This design was run with modified .lib files in place of the original ASAP7 PDK's. Gate delays, capacitances and power were changed (see the excerpt below), so these are not the results of the original ASAP7. The PDK's .lef, .gds and wire RC files are unchanged.

==> src/rtl/local_flit_injector_pkg.sv <==
// Shared widths, flit encodings and flit bus types for the PE-side local port injector.
package local_flit_injector_pkg;

    localparam int XWidth        = 4;
    localparam int YWidth        = 4;
    localparam int PktWidth      = 4;
    localparam int VcWidth       = 2;
    localparam int FlitWidth     = 32;
    localparam int FlitDataWidth = FlitWidth - 2;
    localparam int HeadPadWidth  = FlitDataWidth - XWidth - YWidth - PktWidth;

    typedef enum logic [1:0] {
        HEAD_FLIT = 2'd0,
        BODY_FLIT = 2'd1,
        TAIL_FLIT = 2'd2
    } flit_type_e;

    typedef struct packed {
        logic [FlitWidth-1:0] fdata;
        logic                 valid;
        logic [VcWidth-1:0]   vc_id;
    } s_flit_req_t;

    typedef struct packed {
        logic ready;
    } s_flit_resp_t;

    typedef struct packed {
        flit_type_e            ftype;
        logic [XWidth-1:0]     x_dest;
        logic [YWidth-1:0]     y_dest;
        logic [PktWidth-1:0]   pkt_size;
        logic [HeadPadWidth-1:0] zeros;
    } s_head_flit_t;

    function automatic logic [FlitWidth-1:0] make_head_flit(
        input logic [XWidth-1:0]   x_dest,
        input logic [YWidth-1:0]   y_dest,
        input logic [PktWidth-1:0] pkt_size
    );
        s_head_flit_t head;
        head.ftype    = HEAD_FLIT;
        head.x_dest   = x_dest;
        head.y_dest   = y_dest;
        head.pkt_size = pkt_size;
        head.zeros    = '0;
        return head;
    endfunction

endpackage

==> src/rtl/local_flit_injector.sv <==
// Packetizer driving a router local input: head flit from a descriptor, then body/tail
// flits from payload words, with self-addressed descriptors drained and flagged.
module local_flit_injector
    import local_flit_injector_pkg::*;
#(
    parameter logic [XWidth-1:0] ROUTER_X_ID = '0,
    parameter logic [YWidth-1:0] ROUTER_Y_ID = '0
) (
    input  logic                     clk,
    input  logic                     arst,
    input  logic                     msg_valid_i,
    output logic                     msg_ready_o,
    input  logic [XWidth-1:0]        msg_x_dest_i,
    input  logic [YWidth-1:0]        msg_y_dest_i,
    input  logic [PktWidth-1:0]      msg_len_i,
    input  logic [VcWidth-1:0]       msg_vc_i,
    input  logic                     pld_valid_i,
    output logic                     pld_ready_o,
    input  logic [FlitDataWidth-1:0] pld_data_i,
    output s_flit_req_t              flit_req_o,
    input  s_flit_resp_t             flit_resp_i,
    output logic                     err_self_o,
    output logic                     busy_o
);

    typedef enum logic [1:0] {
        ST_IDLE    = 2'd0,
        ST_PAYLOAD = 2'd1,
        ST_DRAIN   = 2'd2
    } state_e;

    localparam logic [PktWidth-1:0] PktOne = PktWidth'(1);

    state_e              state_q, state_d;
    s_flit_req_t         flit_q, flit_d;
    logic [PktWidth-1:0] rem_q, rem_d;
    logic [VcWidth-1:0]  vc_q, vc_d;
    logic                err_q, err_d;
    logic                out_free;
    logic                is_self;
    flit_type_e          word_type;

    // The output register can take a new flit when empty or when its flit retires this cycle.
    assign out_free  = !flit_q.valid || flit_resp_i.ready;
    assign is_self   = (msg_x_dest_i == ROUTER_X_ID) && (msg_y_dest_i == ROUTER_Y_ID);
    assign word_type = (rem_q == PktOne) ? TAIL_FLIT : BODY_FLIT;

    // Next-state, output-register and handshake logic.
    always_comb begin
        state_d     = state_q;
        flit_d      = flit_q;
        rem_d       = rem_q;
        vc_d        = vc_q;
        err_d       = 1'b0;
        msg_ready_o = 1'b0;
        pld_ready_o = 1'b0;

        if (flit_q.valid && flit_resp_i.ready) begin
            flit_d.valid = 1'b0;
        end else begin
            flit_d.valid = flit_q.valid;
        end

        case (state_q)
            ST_IDLE: begin
                msg_ready_o = out_free && !arst;
                if (msg_valid_i && out_free) begin
                    rem_d = msg_len_i;
                    vc_d  = msg_vc_i;
                    if (is_self) begin
                        err_d   = 1'b1;
                        state_d = (msg_len_i == '0) ? ST_IDLE : ST_DRAIN;
                    end else begin
                        flit_d.fdata = make_head_flit(msg_x_dest_i, msg_y_dest_i, msg_len_i);
                        flit_d.valid = 1'b1;
                        flit_d.vc_id = msg_vc_i;
                        state_d      = (msg_len_i == '0) ? ST_IDLE : ST_PAYLOAD;
                    end
                end else begin
                    state_d = ST_IDLE;
                end
            end
            ST_PAYLOAD: begin
                pld_ready_o = out_free && !arst;
                if (pld_valid_i && out_free) begin
                    flit_d.fdata = {word_type, pld_data_i};
                    flit_d.valid = 1'b1;
                    flit_d.vc_id = vc_q;
                    rem_d        = rem_q - PktOne;
                    state_d      = (rem_q == PktOne) ? ST_IDLE : ST_PAYLOAD;
                end else begin
                    state_d = ST_PAYLOAD;
                end
            end
            ST_DRAIN: begin
                pld_ready_o = !arst;
                if (pld_valid_i) begin
                    rem_d   = rem_q - PktOne;
                    state_d = (rem_q == PktOne) ? ST_IDLE : ST_DRAIN;
                end else begin
                    state_d = ST_DRAIN;
                end
            end
            default: begin
                state_d = ST_IDLE;
            end
        endcase
    end

    // State and output registers; reset drops any pending flit and abandons the packet.
    always_ff @(posedge clk) begin
        if (arst) begin
            state_q <= ST_IDLE;
            flit_q  <= '0;
            rem_q   <= '0;
            vc_q    <= '0;
            err_q   <= 1'b0;
        end else begin
            state_q <= state_d;
            flit_q  <= flit_d;
            rem_q   <= rem_d;
            vc_q    <= vc_d;
            err_q   <= err_d;
        end
    end

    assign flit_req_o = flit_q;
    assign err_self_o = err_q;
    assign busy_o     = (state_q != ST_IDLE) || flit_q.valid;

endmodule
==> config.mk <==
export PLATFORM = asap7
export DESIGN_NAME = local_flit_injector
export DESIGN_NICKNAME = d
export VERILOG_FILES = /design/src/rtl/local_flit_injector_pkg.sv /design/src/rtl/local_flit_injector.sv
export SDC_FILE = /design/constraint.sdc
export NUM_CORES = 1
export LEC_CHECK = 0
export BUFFER_PORTS_ARGS = -buffer_cell BUFx4_ASAP7_75t_R
export CELL_PAD_IN_SITES_DETAIL_PLACEMENT = 1
export CELL_PAD_IN_SITES_GLOBAL_PLACEMENT = 2
export CORE_MARGIN = 2
export CORE_UTILIZATION = 30
export CORNER = WC
export DETAILED_ROUTE_END_ITERATION = 6
export PLACE_DENSITY_LB_ADDON = 0.2
export SKIP_LAST_GASP = 1
export SYNTH_ARGS = -nofsm -noshare
export SYNTH_HDL_FRONTEND = slang
export SYNTH_SLANG_ARGS = --single-unit
export WC_NLDM_LIB_FILES = /design/modified/asap7sc7p5t_AO_RVT_SS_nldm_211120.lib /design/modified/asap7sc7p5t_INVBUF_RVT_SS_nldm_220122.lib /design/modified/asap7sc7p5t_OA_RVT_SS_nldm_211120.lib /design/modified/asap7sc7p5t_SIMPLE_RVT_SS_nldm_211120.lib /design/modified/asap7sc7p5t_SEQ_RVT_SS_nldm_220123.lib
==> constraint.sdc <==
# times in ps, capacitances in fF
create_clock -name clk -period 520 [get_ports clk]
set_input_delay 104 -clock clk [delete_from_list [all_inputs] [get_ports clk]]
set_output_delay 104 -clock clk [all_outputs]
set_load 3 [all_outputs]
==> asap7_excerpts/config.mk <==
# From asap7/config.mk (excerpt)
# A value set with ?= is a default, which the design's own settings replace.
export DONT_USE_CELLS          = *x1p*_ASAP7* *xp*_ASAP7*
export DONT_USE_CELLS          += SDF* ICG*
export IO_PLACER_H             ?= M4
export IO_PLACER_V             ?= M5
export MIN_ROUTING_LAYER       ?= M2
export MIN_CLK_ROUTING_LAYER   ?= M4
export MAX_ROUTING_LAYER       ?= M7
==> asap7_excerpts/tech.lef <==
# From asap7/lef/asap7_tech_1x_201209.lef (excerpt)
LAYER M1
  TYPE ROUTING ;
  DIRECTION VERTICAL ;
  PITCH 0.036 ;
  WIDTH 0.018 ;
END M1
LAYER M2
  TYPE ROUTING ;
  DIRECTION HORIZONTAL ;
  WIDTH 0.018 ;
  PITCH 0.045 0.036 ;
END M2
LAYER M3
  TYPE ROUTING ;
  DIRECTION VERTICAL ;
  PITCH 0.036 ;
  WIDTH 0.018 ;
END M3
LAYER M4
  TYPE ROUTING ;
  DIRECTION HORIZONTAL ;
  PITCH 0.048 ;
  WIDTH 0.024 ;
END M4
LAYER M5
  TYPE ROUTING ;
  DIRECTION VERTICAL ;
  PITCH 0.048 ;
  WIDTH 0.024 ;
END M5
LAYER M6
  TYPE ROUTING ;
  DIRECTION HORIZONTAL ;
  PITCH 0.064 ;
  WIDTH 0.032 ;
END M6
LAYER M7
  TYPE ROUTING ;
  DIRECTION VERTICAL ;
  PITCH 0.064 ;
  WIDTH 0.032 ;
  TYPE ROUTING ;
  DIRECTION VERTICAL ;
END M7
# From asap7/lef/asap7sc7p5t_28_R_1x_220121a.lef (excerpt)
SITE asap7sc7p5t
  CLASS CORE ;
  SIZE 0.054 BY 0.270 ;
END asap7sc7p5t
==> asap7_excerpts/setRC.tcl <==
# From asap7/setRC.tcl (excerpt)
# Resistance in kohm and capacitance in fF, per um of wire. Final timing uses extracted values instead.
set_layer_rc -layer M2 -resistance 4.62311E-02 -capacitance 1.84542E-01
set_layer_rc -layer M3 -resistance 3.63251E-02 -capacitance 1.53955E-01
set_layer_rc -layer M4 -resistance 2.03083E-02 -capacitance 1.89434E-01
set_layer_rc -layer M5 -resistance 1.93005E-02 -capacitance 1.71593E-01
set_layer_rc -layer M6 -resistance 1.18619E-02 -capacitance 1.76146E-01
set_layer_rc -layer M7 -resistance 1.25311E-02 -capacitance 1.47030E-01
set_wire_rc -signal -resistance 3.23151E-02 -capacitance 1.73323E-01
set_wire_rc -clock -resistance 5.13971E-02 -capacitance 1.44549E-01
==> asap7_excerpts/modified/cells.lib <==
/* Modified .lib (not the original ASAP7 values) */
/* Excerpt of the modified library that the flow read. It holds, for a selection of cell families,
   the type with the most total area after synthesis. It also covers part of the worst setup path
   after layout. Some of that path's arcs have their delay table, with only the index points near
   the path's slews and loads. Of an arc's conditions, only those that set its delay on the path are
   kept. The other tables are samples, cut to their first index points. Units and nominal
   conditions, the same in each file, are given once. Everything else is left out. */
/* /design/modified/asap7sc7p5t_AO_RVT_SS_nldm_211120.lib (modified) */
library (asap7sc7p5t_AO_RVT_SS_nldm_211120) {
  delay_model : table_lookup;
  capacitive_load_unit (1,ff);
  leakage_power_unit : "1pW";
  time_unit : "1ps";
  voltage_unit : "1V";
  nom_voltage : 0.63;
  lu_table_template (delay_template_7x7_x1) {
    variable_1 : input_net_transition;
    variable_2 : total_output_net_capacitance;
  }
  power_lut_template (power_template_7x7_x1) {
    variable_1 : input_transition_time;
    variable_2 : total_output_net_capacitance;
  }
  cell (AO32x2_ASAP7_75t_R) {
    area : 0.13122;
    leakage_power () {
      value : 4468.22;
    }
    pin (Y) {
      direction : output;
      function : "(A1 * A2 * A3) + (B1 * B2)";
      max_capacitance : 92.16;
      timing () {
        related_pin : "A1";
        timing_sense : positive_unate;
        timing_type : combinational;
        cell_rise (delay_template_7x7_x1) {
          index_1 ("5, 10, 20");
          index_2 ("1.44, 2.88");
          values ( \
            "54.0328, 63.1554", \
            "56.0967, 65.1439", \
            "59.9379, 69.0473" \
          );
        }
      }
      internal_power () {
        related_pin : "B2";
        when : "(!A1 * !A2 * !A3 * B1)";
        rise_power (power_template_7x7_x1) {
          index_1 ("5, 10, 20");
          index_2 ("1.44, 2.88, 5.76");
          values ( \
            "0.120741, 0.124598, 0.129112", \
            "0.120177, 0.123476, 0.127791", \
            "0.117988, 0.121271, 0.125963" \
          );
        }
      }
    }
    pin (A1) {
      direction : input;
      capacitance : 0.600972;
    }
    pin (A2) {
      direction : input;
      capacitance : 0.486797;
    }
    pin (A3) {
      direction : input;
      capacitance : 0.546792;
    }
    pin (B1) {
      direction : input;
      capacitance : 0.529553;
    }
    pin (B2) {
      direction : input;
      capacitance : 0.474104;
    }
  }
}
/* /design/modified/asap7sc7p5t_INVBUF_RVT_SS_nldm_220122.lib (modified) */
library (asap7sc7p5t_INVBUF_RVT_SS_nldm_211120) {
  lu_table_template (delay_template_7x7_x1) {
    variable_1 : input_net_transition;
    variable_2 : total_output_net_capacitance;
  }
  power_lut_template (power_template_7x7_x1) {
    variable_1 : input_transition_time;
    variable_2 : total_output_net_capacitance;
  }
  cell (BUFx2_ASAP7_75t_R) {
    area : 0.0729;
    leakage_power () {
      value : 2281.94;
    }
    pin (Y) {
      direction : output;
      function : "A";
      max_capacitance : 92.16;
    }
    pin (A) {
      direction : input;
      capacitance : 0.61793;
    }
  }
  cell (BUFx4_ASAP7_75t_R) {
    area : 0.10206;
    pin (Y) {
      direction : output;
      function : "A";
      max_capacitance : 184.32;
      timing () {
        related_pin : "A";
        timing_sense : positive_unate;
        timing_type : combinational;
        cell_fall (delay_template_7x7_x1) {
          index_1 ("10, 20, 40");
          index_2 ("2.88, 5.76");
          values ( \
            "38.0414, 43.1471", \
            "41.2606, 46.3756", \
            "48.13, 53.1908" \
          );
        }
      }
    }
    pin (A) {
      direction : input;
      capacitance : 0.62389;
    }
  }
  cell (INVx1_ASAP7_75t_R) {
    area : 0.04374;
    leakage_power () {
      value : 1393.1;
    }
    pin (Y) {
      direction : output;
      function : "!A";
      max_capacitance : 46.08;
      timing () {
        related_pin : "A";
        timing_sense : negative_unate;
        timing_type : combinational;
        cell_rise (delay_template_7x7_x1) {
          index_1 ("5, 10, 20");
          index_2 ("0.72, 1.44");
          values ( \
            "8.94243, 13.161", \
            "10.535, 14.7826", \
            "13.689, 18.0259" \
          );
        }
      }
      internal_power () {
        related_pin : "A";
        rise_power (power_template_7x7_x1) {
          index_1 ("5, 10");
          index_2 ("0.72, 1.44");
          values ( \
            "0.0910845, 0.0924906", \
            "0.0884807, 0.0904849" \
          );
        }
      }
    }
    pin (A) {
      direction : input;
      capacitance : 0.486163;
    }
  }
}
/* /design/modified/asap7sc7p5t_OA_RVT_SS_nldm_211120.lib (modified) */
library (asap7sc7p5t_OA_RVT_SS_nldm_211120) {
  lu_table_template (delay_template_7x7_x1) {
    variable_1 : input_net_transition;
    variable_2 : total_output_net_capacitance;
  }
  cell (OA211x2_ASAP7_75t_R) {
    area : 0.11664;
    leakage_power () {
      value : 2761.01;
    }
    pin (Y) {
      direction : output;
      function : "(A1 * B * C) + (A2 * B * C)";
      max_capacitance : 92.16;
      timing () {
        related_pin : "B";
        timing_sense : positive_unate;
        timing_type : combinational;
        when : "(A1 * A2 * C)";
        cell_fall (delay_template_7x7_x1) {
          index_1 ("10, 20, 40");
          index_2 ("1.44, 2.88, 5.76");
          values ( \
            "40.233, 44.8397, 52.0785", \
            "42.6029, 47.2077, 54.4353", \
            "47.801, 52.4027, 59.6652" \
          );
        }
      }
    }
    pin (A1) {
      direction : input;
      capacitance : 0.470619;
    }
    pin (A2) {
      direction : input;
      capacitance : 0.500659;
    }
    pin (B) {
      direction : input;
      capacitance : 0.37954;
    }
    pin (C) {
      direction : input;
      capacitance : 0.390162;
    }
  }
}
/* /design/modified/asap7sc7p5t_SIMPLE_RVT_SS_nldm_211120.lib (modified) */
library (asap7sc7p5t_SIMPLE_RVT_SS_nldm_211120) {
  lu_table_template (delay_template_7x7_x1) {
    variable_1 : input_net_transition;
    variable_2 : total_output_net_capacitance;
  }
  cell (AND3x1_ASAP7_75t_R) {
    area : 0.08748;
    leakage_power () {
      value : 2563.26;
    }
    pin (Y) {
      direction : output;
      function : "(A * B * C)";
      max_capacitance : 46.08;
      timing () {
        related_pin : "A";
        timing_sense : positive_unate;
        timing_type : combinational;
        cell_rise (delay_template_7x7_x1) {
          index_1 ("5, 10, 20");
          index_2 ("0.72, 1.44");
          values ( \
            "26.214, 30.9827", \
            "27.2035, 31.9441", \
            "29.4717, 34.2262" \
          );
        }
      }
    }
    pin (A) {
      direction : input;
      capacitance : 0.488315;
    }
    pin (B) {
      direction : input;
      capacitance : 0.454908;
    }
    pin (C) {
      direction : input;
      capacitance : 0.454205;
    }
  }
  cell (NAND2x1_ASAP7_75t_R) {
    area : 0.08748;
    leakage_power () {
      value : 1917.41;
    }
    pin (Y) {
      direction : output;
      function : "(!A) + (!B)";
      max_capacitance : 46.08;
      timing () {
        related_pin : "A";
        timing_sense : negative_unate;
        timing_type : combinational;
        cell_rise (delay_template_7x7_x1) {
          index_1 ("5, 10, 20");
          index_2 ("0.72, 1.44, 2.88");
          values ( \
            "18.1154, 23.8596, 35.1059", \
            "20.1053, 25.8988, 37.1917", \
            "24.3866, 30.145, 41.4383" \
          );
        }
      }
    }
    pin (A) {
      direction : input;
      capacitance : 0.980393;
    }
    pin (B) {
      direction : input;
      capacitance : 0.979911;
    }
  }
  cell (NOR2x1_ASAP7_75t_R) {
    area : 0.08748;
    leakage_power () {
      value : 2813.26;
    }
    pin (Y) {
      direction : output;
      function : "(!A * !B)";
      max_capacitance : 46.08;
      timing () {
        related_pin : "A";
        timing_sense : negative_unate;
        timing_type : combinational;
        cell_rise (delay_template_7x7_x1) {
          index_1 ("5, 10, 20");
          index_2 ("0.72, 1.44, 2.88");
          values ( \
            "12.2713, 16.3634, 24.4583", \
            "13.7076, 17.83, 25.9582", \
            "16.1939, 20.3472, 28.5248" \
          );
        }
      }
    }
    pin (A) {
      direction : input;
      capacitance : 0.799174;
    }
    pin (B) {
      direction : input;
      capacitance : 0.812306;
    }
  }
  cell (OR4x1_ASAP7_75t_R) {
    area : 0.10206;
    leakage_power () {
      value : 1404.81;
    }
    pin (Y) {
      direction : output;
      function : "(A) + (B) + (C) + (D)";
      max_capacitance : 46.08;
      timing () {
        related_pin : "A";
        timing_sense : positive_unate;
        timing_type : combinational;
        cell_rise (delay_template_7x7_x1) {
          index_1 ("5, 10, 20");
          index_2 ("0.72, 1.44");
          values ( \
            "25.3265, 31.7376", \
            "27.7885, 34.2008", \
            "32.4338, 38.8594" \
          );
        }
      }
    }
    pin (A) {
      direction : input;
      capacitance : 0.537368;
    }
    pin (B) {
      direction : input;
      capacitance : 0.494584;
    }
    pin (C) {
      direction : input;
      capacitance : 0.490677;
    }
    pin (D) {
      direction : input;
      capacitance : 0.509198;
    }
  }
  cell (XNOR2x2_ASAP7_75t_R) {
    area : 0.16038;
    leakage_power () {
      value : 5313.54;
    }
    pin (Y) {
      direction : output;
      function : "(A * B) + (!A * !B)";
      max_capacitance : 92.16;
    }
    pin (A) {
      direction : input;
      capacitance : 0.875125;
    }
    pin (B) {
      direction : input;
      capacitance : 0.833027;
    }
  }
  cell (XOR2x2_ASAP7_75t_R) {
    area : 0.16038;
    pin (Y) {
      direction : output;
      function : "(A * !B) + (!A * B)";
      max_capacitance : 92.16;
      timing () {
        related_pin : "A";
        timing_sense : positive_unate;
        timing_type : combinational;
        when : "!B";
        cell_fall (delay_template_7x7_x1) {
          index_1 ("40, 80");
          index_2 ("1.44, 2.88, 5.76");
          values ( \
            "67.0473, 74.3707, 86.3419", \
            "82.2541, 89.8239, 101.626" \
          );
        }
      }
    }
    pin (A) {
      direction : input;
      capacitance : 0.821837;
    }
    pin (B) {
      direction : input;
      capacitance : 0.874121;
    }
  }
}
/* /design/modified/asap7sc7p5t_SEQ_RVT_SS_nldm_220123.lib (modified) */
library (asap7sc7p5t_SEQ_RVT_SS_nldm_220123) {
  lu_table_template (delay_template_7x7) {
    variable_1 : input_net_transition;
    variable_2 : total_output_net_capacitance;
  }
  power_lut_template (passive_power_template_7x1) {
    variable_1 : input_transition_time;
  }
  cell (DFFHQNx1_ASAP7_75t_R) {
    area : 0.2916;
    leakage_power () {
      value : 5383.49;
    }
    pin (QN) {
      direction : output;
      function : "IQN";
      max_capacitance : 46.08;
      timing () {
        related_pin : "CLK";
        timing_sense : non_unate;
        timing_type : rising_edge;
        cell_fall (delay_template_7x7) {
          index_1 ("20, 40, 80");
          index_2 ("5.76, 11.52");
          values ( \
            "82.6654, 105.085", \
            "87.5858, 110.046", \
            "95.2344, 117.703" \
          );
        }
      }
    }
    pin (CLK) {
      direction : input;
      capacitance : 0.37071;
      internal_power () {
        when : "(!D * !QN)";
        fall_power (passive_power_template_7x1) {
          index_1 ("5, 10, 20");
          values ( \
            "0.338476, 0.336899, 0.333827" \
          );
        }
      }
    }
    pin (D) {
      direction : input;
      capacitance : 0.435523;
    }
    ff (IQN,IQNN) {
      clocked_on : "CLK";
      next_state : "!D";
    }
  }
}
# results with the modified .lib
-- The excerpt's cells in the synthesized netlist
- cells by type (cell ; count ; area (um2)):
    DFFHQNx1 ; 44 ; 12.830
    AO32x2 ; 20 ; 2.624
    INVx1 ; 50 ; 2.187
    OA211x2 ; 18 ; 2.100
    BUFx2 ; 11 ; 0.802
    AND3x1 ; 6 ; 0.525
    NAND2x1 ; 4 ; 0.350
    NOR2x1 ; 4 ; 0.350
    OR4x1 ; 3 ; 0.306
    XNOR2x2 ; 1 ; 0.160
    XOR2x2 ; 1 ; 0.160
    other types (17) ; 52 ; 6.401
    total ; 214 ; 28.796

-- Cell delays on the worst setup path of the routed design
With extracted wires. A load is pins plus wire; the timer also models wire resistance, so a delay can differ from the table's value at that load.
- path kind: register to output
- launch clock arrival: 74.3 ps
- arc by arc (cell ; pins ; transitions ; input wire delay (ps) ; input transition (ps) ; load capacitance (fF) ; arc delay (ps) ; arrival at the output (ps)):
    DFFHQNx1 ; CLK->QN ; rise->fall ; 0.0 ; 50.0 ; 6.77 ; 93.3 ; 167.6
    XOR2x2 ; A->Y ; fall->fall ; 0.3 ; 67.5 ; 3.03 ; 85.5 ; 253.3
    OA211x2 ; B->Y ; fall->fall ; 0.1 ; 37.0 ; 0.82 ; 45.0 ; 298.5
    BUFx4 ; A->Y ; fall->fall ; 0.1 ; 15.5 ; 3.30 ; 40.4 ; 339.0
- arrival: 339.5 ps
- data required time: 416.0 ps
- path slack: 76.5 ps

# results with the modified .lib
==> results by stage <==
Setup path:
- The worst setup path is launched from a flop.
- Along the worst path, the maximum fanout reaches 10.
- The critical path start-end classification is reg2out.
- The data required time at the worst endpoint is 416 ps.
- STA classifies the critical path endpoint as an output port.
- The worst reg-to-reg path cell count is 5.
- The data arrival time at the worst-slack endpoint is 339 ps.

Die:
- The starting utilization of the core area is 31.3%.
- The die covers 190 sq um.
- The die width is 13.8 microns.
- The initialized floorplan defines 35 standard-cell rows.
- 88 I/O pins were placed.
- Measured along the y axis, the die boundary spans 13.8 microns.
- The core region area is 91.9 sq um.

Clock network:
- TritonCTS created 5 clock buffers.
- The clock latency on the worst-skew pair is 75 ps.
- The cts-stage hold buffer count is 0.
- The clock tree synthesis step divided the H-tree into 2 levels.
- The TritonCTS sink count is 44.
- The post-CTS clock slew at the launch and capture registers of the worst setup and hold paths is 53 ps.
- The number of gates resized after CTS is 0.
- The root buffer cell chosen for the clock tree is BUFx2_ASAP7_75t_R.
- The buffers inserted during post-CTS setup optimization is 0.
- No sink is reached through more buffers than the 2 on the longest clock path.
- The CTS tree is done.

STA:
- Setup repair after global routing left no endpoint under its margin.
- The worst clock skew is 6.49 ps.
- The final setup violation count is 0.
- The final-report hold violation count came to 0.
- The portion of the clock cycle consumed by the worst path in the final layout is 85.3%.
- Measured against its own limit, the worst slew margin works out to 48.9%.
- The transition at the pin with the smallest max-transition slack is 164 ps.
- For the final routed database, the setup TNS stands at 0 ps.
- The worst path needs 443 ps of the cycle, external delays included.
- The top achievable clock speed is 2250 MHz.
- The number of pins exceeding their max-slew limit in the final report was 0.

Yosys:
- The number of nets in the synthesized netlist is 263.
- The synthesis warning total is 1.
- The dominant cell type by area after synthesis is DFFHQNx1_ASAP7_75t_R.
- The per-instance average area after synthesis is 0.135 sq um.
- The fraction of registers with async set/reset is 0%.
- Summing the areas of all compound-gate instances in the mapped netlist gives 30.4% of the synthesized area.
- The most common cell in the synthesized netlist is INVx1_ASAP7_75t_R.
- Of the total synthesized cell area, the portion taken by XOR and XNOR cells is 1.11%.
- The predominant post-synthesis flop cell is DFFHQNx1_ASAP7_75t_R.
- Yosys attributes the largest share of cell area to DFFHQNx1_ASAP7_75t_R, AO32x2_ASAP7_75t_R, INVx1_ASAP7_75t_R.
- The synthesis-stage register bit count is 44.
- Summing the areas of all fa, ha and maj instances in the mapped netlist gives 0% of the synthesized area.
- The share of synthesized area in the top cell type comes to 44.6%.
- The post-synthesis simple-gate area fraction is 11.7%.
- In this run, distinct cell masters in the synthesized netlist total 28.
- After synthesis, the largest family of logic cells by area is compound AO/OA/AOI/OAI gates.
- In the synthesized netlist, the cells that appear most often are INVx1_ASAP7_75t_R, DFFHQNx1_ASAP7_75t_R, AO32x2_ASAP7_75t_R.
- The mapped cell area is 28.8 sq um.
- Sequential elements use 44.6% of the synthesized area.
- The cell count after synthesis is 214.

Detailed routing:
- The final route contains 2391 vias.
- After detailed routing, the total wire length is 810 microns.
- The detail route stage leaves a number of antenna-violating nets equal to 0.
- The first TritonRoute pass finished after 4 iterations.
- The detailed-route DRC error count is 0.
- The routed wire length per instance is 2.20 microns.
- The first routing iteration left 65 violations.
- In the routed layout, each cell is associated on average with a via count of 6.48.

Power:
- The areal power density over the cells is 3810 nW/um^2.
- For this design the static power due to leakage is 0.798 uW.
- The worst-case IR drop observed on VDD is 997 uV.

Status:
- The run finished with clean final reports.

Placement:
- The post-detailed-placement half-perimeter wirelength is 639 microns.
- Routability-driven placement finished with a final weighted congestion of 0.529.
- In this run the cell area measured after placement is 38.9 sq um.
- The count of buffers added on input and output ports is 87.

Min path:
- The cell depth of the worst min-delay path is 2.
- The path class of the lowest-slack min-delay path is in2reg.

Global route:
- The overall fraction of global-route tracks in use is 5.08%.
- The number of global-route vias before repair is 2319.
- The first-pass GRT wire length is 1240 microns.
- The largest net degree at the start of global routing is 37.
- Global routing finished with a remaining overflow of 0.

Flow run:
- The tool flagged a number of max-cap violations equal to 0.

Final layout:
- The share of cells above drive strength 1 is 52.2%.
- The net count of the finished layout is 347.
- The area growth from synthesis to layout is 37.0%.
- The antenna diode count is 0.
- The finished cells cover 39.5 sq um.
==> cells by family (layout without fill, tap and decap cells) <==
logic type | count (synthesis) | count (layout)
AO/OA/AOI/OAI | 69 | 69
XOR/XNOR | 2 | 2
flip-flops | 44 | 44
AND/OR/NAND/NOR | 34 | 34
buffers and inverters | 65 | 150
==> per-layer routing <==
| metal | GRT usage, % | routed length, microns |
|---|---|---|
| M5 | 3.13 | 69 |
| M6 | 0 | 0 |
| M2 | 10.4 | 315 |
| M7 | 0 | 0 |
| M3 | 9.29 | 359 |
| M4 | 2.19 | 66 |
==> per-stage QoR <==
step	utilization, %	setup WS [ps]	hold WS [ps]	total power [uW]	cells
after CTS	43.0	71.5	62.8	152	369
after floorplan	-	55.6	79.3	102	214
after global routing	43.0	58.3	60.1	156	369
final	43.0	76.5	65.3	150	369
after detailed placement	42.3	7.87	82.4	120	361
after global placement	42.3	12.2	82.4	120	361
==> report_power, final <==
| part | internal (uW) | total, uW | switching (uW) | leakage (uW) |
|---|---|---|---|---|
| combinational | 22.9 | 48.5 | 25.0 | 0.587 |
| clock | 9.76 | 33.0 | 23.2 | 0.0108 |
| sequential | 65.4 | 68.6 | 3.02 | 0.201 |
| total | 98.1 | 150 | 51.3 | 0.798 |
==> critical path: stages, from the launching register on <==
cell and delay, ps:
DFFHQNx1_ASAP7_75t_R 93, XOR2x2_ASAP7_75t_R 86, OA211x2_ASAP7_75t_R 45, BUFx4_ASAP7_75t_R 40
==> layout make-up <==
class | count | area, sq um
clock inverters | 2 | 0.117
multi-input cells | 105 | 12.5
flip-flops and latches | 44 | 12.8
inverters | 50 | 2.20
fillers | 607 | 52.4
well taps | 70 | 2.04
repair buffers | 92 | 9.33
clock buffers | 6 | 0.481
==> worst paths after layout <==
path / slack, ps / from / endpoint
worst min-delay path: 65 / arst / rem_q[2]$_SDFFE_PP0P_
worst min register to register: 82 / flit_req_o[25]$_SDFFE_PP0P_ / flit_req_o[25]$_SDFFE_PP0P_
worst max register to register: 82 / state_q[0]$_SDFF_PP0_ / rem_q[0]$_SDFFE_PP0P_
worst max-delay path: 77 / state_q[1]$_SDFF_PP0_ / pld_ready_o
==> sequential cells by signal, indices dropped and copies added (netlist names) <==
name and cells:
vc_q 2, rem_q 4, err_self_o 1, state_q 2
flit_req_o 35
==> cell usage in the layout, fill, tap and decap left out, types with 2 or more instances in the layout <==
master                 n
AND2x2_ASAP7_75t_R     5
AND3x1_ASAP7_75t_R     6
AND3x2_ASAP7_75t_R     2
AND4x1_ASAP7_75t_R     5
AO21x1_ASAP7_75t_R     3
AO221x1_ASAP7_75t_R   14
AO32x1_ASAP7_75t_R     4
AO32x2_ASAP7_75t_R    20
AOI221x1_ASAP7_75t_R   2
BUFx2_ASAP7_75t_R      8
BUFx4_ASAP7_75t_R     87
DFFHQNx1_ASAP7_75t_R  44
INVx1_ASAP7_75t_R     50
NAND2x1_ASAP7_75t_R    4
NOR2x1_ASAP7_75t_R     4
OA211x2_ASAP7_75t_R   18
OA21x2_ASAP7_75t_R     4
OAI21x1_ASAP7_75t_R    2
OR2x2_ASAP7_75t_R      2
OR4x1_ASAP7_75t_R      3
(Power assumes the default switching activity.)
